### src/rtl/clock_time_ctrl.sv
// rtl/clock_time_ctrl.sv - clock mode FSM and h:m:s time registers; HOUR12_EN selects 12-hour operation
module clock_time_ctrl (
    input  logic       clk,
    input  logic       rst,
    input  logic       tick_1s,
    input  logic       btn_mode,
    input  logic       btn_inc,
    output logic [4:0] hours,
    output logic [5:0] minutes,
    output logic [5:0] seconds,
    output logic [1:0] mode,
    output logic       blink,
    output logic       pm
);

    typedef enum logic [1:0] {
        RUN     = 2'b00,
        SET_HR  = 2'b01,
        SET_MIN = 2'b10
    } state_t;

    state_t state;
    state_t state_nxt;

`ifdef HOUR12_EN
    localparam logic [4:0] HOUR_RST = 5'd12;
`else
    localparam logic [4:0] HOUR_RST = 5'd0;
`endif

    logic [4:0] hour_next;
    logic       pm_flip;

    always_ff @(posedge clk or negedge rst) begin
        if (!rst) begin
            state <= RUN;
        end else begin
            state <= state_nxt;
        end
    end

    always_comb begin
        state_nxt = state;
        if (btn_mode) begin
            case (state)
                RUN:     state_nxt = SET_HR;
                SET_HR:  state_nxt = SET_MIN;
                default: state_nxt = RUN;
            endcase
        end
    end

    always_comb begin
        mode = state;
    end

    // Shared by the RUN carry and the SET_HR increment so both wrap identically.
    always_comb begin
`ifdef HOUR12_EN
        hour_next = (hours == 5'd12) ? 5'd1 : hours + 5'd1;
        pm_flip   = (hours == 5'd11);
`else
        hour_next = (hours == 5'd23) ? 5'd0 : hours + 5'd1;
        pm_flip   = 1'b0;
`endif
    end

    always_ff @(posedge clk or negedge rst) begin
        if (!rst) begin
            hours   <= HOUR_RST;
            minutes <= 6'd0;
            seconds <= 6'd0;
            blink   <= 1'b0;
            pm      <= 1'b0;
        end else begin
            case (state)
                RUN: begin
                    blink <= 1'b0;
                    if (tick_1s) begin
                        if (seconds == 6'd59) begin
                            seconds <= 6'd0;
                            if (minutes == 6'd59) begin
                                minutes <= 6'd0;
                                hours   <= hour_next;
                                pm      <= pm ^ pm_flip;
                            end else begin
                                minutes <= minutes + 6'd1;
                            end
                        end else begin
                            seconds <= seconds + 6'd1;
                        end
                    end
                end
                SET_HR, SET_MIN: begin
                    if (btn_mode && state == SET_MIN) begin
                        blink   <= 1'b0;
                        seconds <= 6'd0;
                    end else if (tick_1s) begin
                        blink <= ~blink;
                    end
                    // A mode press in the same cycle swallows the increment.
                    if (btn_inc && !btn_mode) begin
                        if (state == SET_HR) begin
                            hours <= hour_next;
                            pm    <= pm ^ pm_flip;
                        end else begin
                            minutes <= (minutes == 6'd59) ? 6'd0 : minutes + 6'd1;
                        end
                    end
                end
                default: begin
                    blink <= 1'b0;
                end
            endcase
        end
    end

endmodule

### config.mk
export PLATFORM = ihp-sg13g2
export DESIGN_NAME = clock_time_ctrl
export DESIGN_NICKNAME = d
export VERILOG_FILES = /design/src/rtl/clock_time_ctrl.sv
export SDC_FILE = /design/constraint.sdc
export NUM_CORES = 1
export LEC_CHECK = 0
export ABC_AREA = 1
export CAP_MARGIN = 0
export CORE_MARGIN = 22
export CORE_UTILIZATION = 35
export DETAILED_ROUTE_END_ITERATION = 6
export DONT_BUFFER_PORTS = 1
export SYNTH_ARGS = -nofsm -noshare
export SYNTH_HDL_FRONTEND = slang
export SYNTH_SLANG_ARGS = --single-unit
### constraint.sdc
create_clock -name clk -period 2.74 [get_ports clk]
set_clock_uncertainty 0.2 [all_clocks]
set_input_delay 0.822 -clock clk [delete_from_list [all_inputs] [get_ports clk]]
set_output_delay 0.822 -clock clk [all_outputs]
set_load 0.005 [all_outputs]
## Word-level counts from Yosys, hierarchy flattened

Cells that the tools add are included.

| storage, ports and cells | value |
|---|---|
| flip-flop bits (word level) | 20 |
| logic and storage cells | 52 |
| output and inout port bits | 21 |
| input port bits | 5 |

| operators by class | value |
|---|---|
| bitwise operators | 1 |
| equality and inequality tests | 13 |
| mux-type cells | 21 |
| reduce and logical (&&, ||, !) cells | 9 |
| add/subtract/negate cells | 3 |

Operators by type and width:

| operator | number |
|---|---|
| 6-bit 2-to-1 mux | 8 |
| 5-bit 2-to-1 mux | 6 |
| 6-bit case mux with 2 select lines | 2 |
| 2-bit inequality test (second input constant) | 7 |
| 6-bit by 1-bit adder with 6-bit output (second input constant) | 2 |
| 6-bit equality test (second input constant) | 2 |
| 5-bit case mux with 2 select lines | 1 |
| 6-bit AND reduction | 1 |
| 5-bit by 1-bit adder with 5-bit output (second input constant) | 1 |
| 5-bit equality test (second input constant) | 1 |
| 5-bit AND reduction | 1 |
| 2-bit case mux with 2 select lines | 1 |
| 1-bit 2-to-1 mux | 3 |
| 3-bit inequality test (second input constant) | 1 |
| 3-bit AND reduction | 1 |
| 2-bit by 1-bit equality test with 1-bit output (second input constant) | 1 |
| 2-bit equality test (second input constant) | 1 |
| 1-bit logical AND | 2 |
| 2-bit logical NOT | 1 |
| 2-bit nonzero test | 1 |
| 2-bit OR reduction | 1 |
| 1-bit logical NOT | 1 |
| 1-bit NOT | 1 |

## Longest topological paths before layout

| logic depth | value |
|---|---|
| depth in word-level cells | 6 |
| gate-level depth with buffers | 8 |
| depth with buffers taken out | 8 |

## Least setup slack after synthesis

Ideal clock, no wire load.

| timing path | value |
|---|---|
| path kind | input-to-reg |
| start | input btn_mode |
| end | register minutes[0] |
| stages on the path | 4 |
| setup slack | 1.110 ns |
| arrival | 1.306 ns |
| data required time | 2.416 ns |
| library setup time | 0.124 ns |
| buffers on the path | 0 |
| cell sequence | inv_1 nand4_1 nand2_2 xor2_1 |

| between the ends | value |
|---|---|
| cells in the longest elaborated chain, start to end | 4 |

RTL lines:

| element | RTL line | source |
|---|---|---|
| start: declaration | 6 | `input logic btn_mode,` |
| 1-bit logical NOT | 102 | `if (btn_inc && !btn_mode) begin` |
| 1-bit logical AND | 102 |  |
| 2-bit inequality test (no source line) | -- |  |
| 5-bit AND reduction (no source line) | -- |  |
| end signal: assignment | 87 | `minutes <= minutes + 6'd1;` |
| end signal: assignment | 107 | `minutes <= (minutes == 6'd59) ? 6'd0 : minutes + 6'd1;` |
| end: declaration | 9 | `output logic [5:0] minutes,` |

No other way between the ends.
A chain may end at the register's enable or synchronous reset.

## Worst setup path in the final report

Ends and elaborated chain as after synthesis.

==> results.md <==
* Status: finished clean
* Global-route wire length before repair at between 5000 and 6000 µm
* Sequential share of the synthesized area at 48.96%
* Slew Limit Fails at 0
* Setup TNS at 0 ns
* Cells after synthesis at between 100 and 150
* Slowest CP cell: nand4_1
* FF-to-FF Start: seconds[0]
* Crit-path max FO at 6
* Clk slew on worst S/H paths at roughly 0.040 ns
* Worst-Skew Late Latency at 0.18 ns
* Number of diodes at 0
* Relative slew margins at 86.42%
* Initial Util at 36.98%
* Clk sinks at 20
* Syn_area_per_cell at around 15 µm²
* Via Count at about 880
* Antenna violations before repair at 0
* Hold path depth at 1
* First DRT Iteration DRCs at 57
* R2R Path End: minutes[0]
* Die Y at 119.6 µm
* Site Rows at 19
* Drt drc at 0
* Final Net Count at between 100 and 150
* Ratio of cells with drive above 1 in the final layout at a little under a tenth
* Fin Hold WS at roughly 0.13 ns
* Resize count post-CTS at 0
* Worst hold endpoint: minutes[0]
* Bufs on Longest Clock Path at 2
* Slew @ Worst Pin at 0.3404 ns
* Synthesized Nets at 142
* CTS Root Cell: buf_4
* Area Growth Syn to Fin at 3.264%
* Max Cap Viol at 0
* Hold_sp: minutes[0]
* Area leader, netlist: dfrbpq_1
* Vias in the first global route at 830
* R2R setup slack at about 1.4 ns
* N_taps at 0
* Crit path DAT at 1.44 ns
* Synth unique cells at 20
* DIE AREA at roughly 0.014 mm²
* DRT Pass-1 Iters at 4
* Post-DR wirelength/cell at approximately 25 µm
* Antenna-violating nets left at 0
* Overall power at approximately 0.9 mW
* CTS tree: done
* Fillcell total at between 300 and 400
* Synth top area share at ~50%
* Yosys reg bits at 20
* Final hold viol count at 0
* # IOs at 26
* Dominant cells by area after synthesis: dfrbpq_1, nand2_1, nand3_1, xnor2_1, o21ai_1
* Largest net degree at the start of global routing at 21
* Startpoint types: primary input
* CP peak stage delay at ~0.3 ns
* P per Cell Area at about 440 mW/mm²
* CTS Hold Buffers Added at 0
* Vias per cell at 6.227
* Post-Syn Area at ~0.002 mm²
* RSZ-0062 raised after global routing: no
* R2R depth at 5
* Leak at 214.6 nW
* Min cycle time layout at roughly 1.6 ns
* PortBufs at 0
* FMAX at about 630 MHz
* Peak supply drop at ~2.9 mV
* Max-fanout violation count at 0
* Die X at ~120 µm
* Remaining global-route overflow at 0
* Setup repair bufs after CTS at 0
* RD Place Congestion at 0.4939
* # setup viols final at 0
* Overall Global Routing Usage at around 3.6%
* Cts bufs inserted at 5
* Synth warn at 1
* Setup Crit Path Kind: primary input to register
* HP Class: register to register
* Detailed-route wire length at about 3500 µm
* Core Region at ~0.0054 mm²
* CP endpoint kind: register
* Final Cycle Share at 57.70%
* H-tree depth at 2
* WP data required at roughly 2.6 ns
* DP Wirelength at roughly 2800 µm
* Crit path cell chain: inv_1, nand4_1, nand2_2, xor2_1
-- power by group --
group,switching [mW],internal (mW)
logic,0.113,0.0759
registers,0.0727,0.514
clock network,0.0620,0.0670
total,0.248,0.657
-- routing by layer --
metal	routed length [µm]	vias to the layer above	share of wire (%)	global-route usage, %
Metal5	0	-	0	0
Metal4	27	0	0.77	0
Metal3	1667	12	48	5.992
Metal2	1804	401	52	8.769
Metal1	-	465	-	-
-- logic make-up (layout without fill, tap and decap cells) --
logic type | count (synthesis) | in the layout | share of synthesized area [%]
AO/OA/AOI/OAI | 11 | 11 | 4.986
buffers and inverters | 16 | 20 | 4.533
flip-flops | 20 | 20 | 48.96
AND/OR/NAND/NOR | 77 | 77 | 32.46
other | 1 | 1 | 0.3626
XOR/XNOR | 12 | 12 | 8.704
-- metrics by stage --
stage / instance area [µm²] / setup slack, ns / utilization, % / cells
2_1_floorplan: 2001 / 1.110 / - / 137
3_3_place_gp: 1994 / 1.018 / 36.84 / 136
3_5_place_dp: 1994 / 0.9893 / 36.84 / 136
4_1_cts: 2067 / 1.182 / 38.18 / 141
5_1_grt: 2067 / 1.109 / 38.18 / 141
6_report: 2067 / 1.159 / 38.18 / 141
-- cell type report --
type	count	area (µm²)	area share [%]
inverters	15	83.46	4.039
clock buffers	5	72.58	3.512
flip-flops and latches	20	979.8	47.41
multi-input cells	100	923.5	44.69
tie cells	1	7.258	0.3512
-- cell usage after synthesis (all sizes together) --
cell type and n:
buf 1, dfrbpq 20, nand2 38, nor2b 2, nand3 19, inv 15
and3 1, nor2 10, nand2b 2, o21ai 9, a21oi 2, nand4 3
tielo 1, xor2 5, nor3 2, xnor2 7
-- flip-flops by register name (all words and copies together), names as in the netlist --
register,cells
minutes,6
seconds,6
hours,5
mode,2
blink,1
-- cells in the final DEF (no fill, tap or decap), types with 2 or more instances in the layout --
| master | n |
|---|---|
| nand3_1 | 19 |
| nor2_1 | 9 |
| nand4_1 | 3 |
| nor2b_1 | 2 |
| dfrbpq_1 | 20 |
| nand2_1 | 33 |
| xnor2_1 | 7 |
| nand2b_1 | 2 |
| a21oi_1 | 2 |
| buf_4 | 5 |
| inv_1 | 14 |
| xor2_1 | 5 |
| nand2_2 | 5 |
| o21ai_1 | 9 |
-- worst max path at each step --
stage | from | to | slack, ns
floorplan | btn_mode | minutes[0] | 1.11
global placement | btn_mode | minutes[0] | 1.02
detailed placement | btn_mode | minutes[5] | 0.99
CTS | btn_mode | minutes[0] | 1.18
global route | btn_mode | minutes[3] | 1.11
finish | btn_mode | minutes[0] | 1.16
-- critical path, delay by kind of cell --
family                 cells  cell delay [ns]
buffers and inverters      1             0.03
XOR/XNOR                   1             0.12
AND/OR/NAND/NOR            2             0.47
Power figures use the tool's default switching activity.
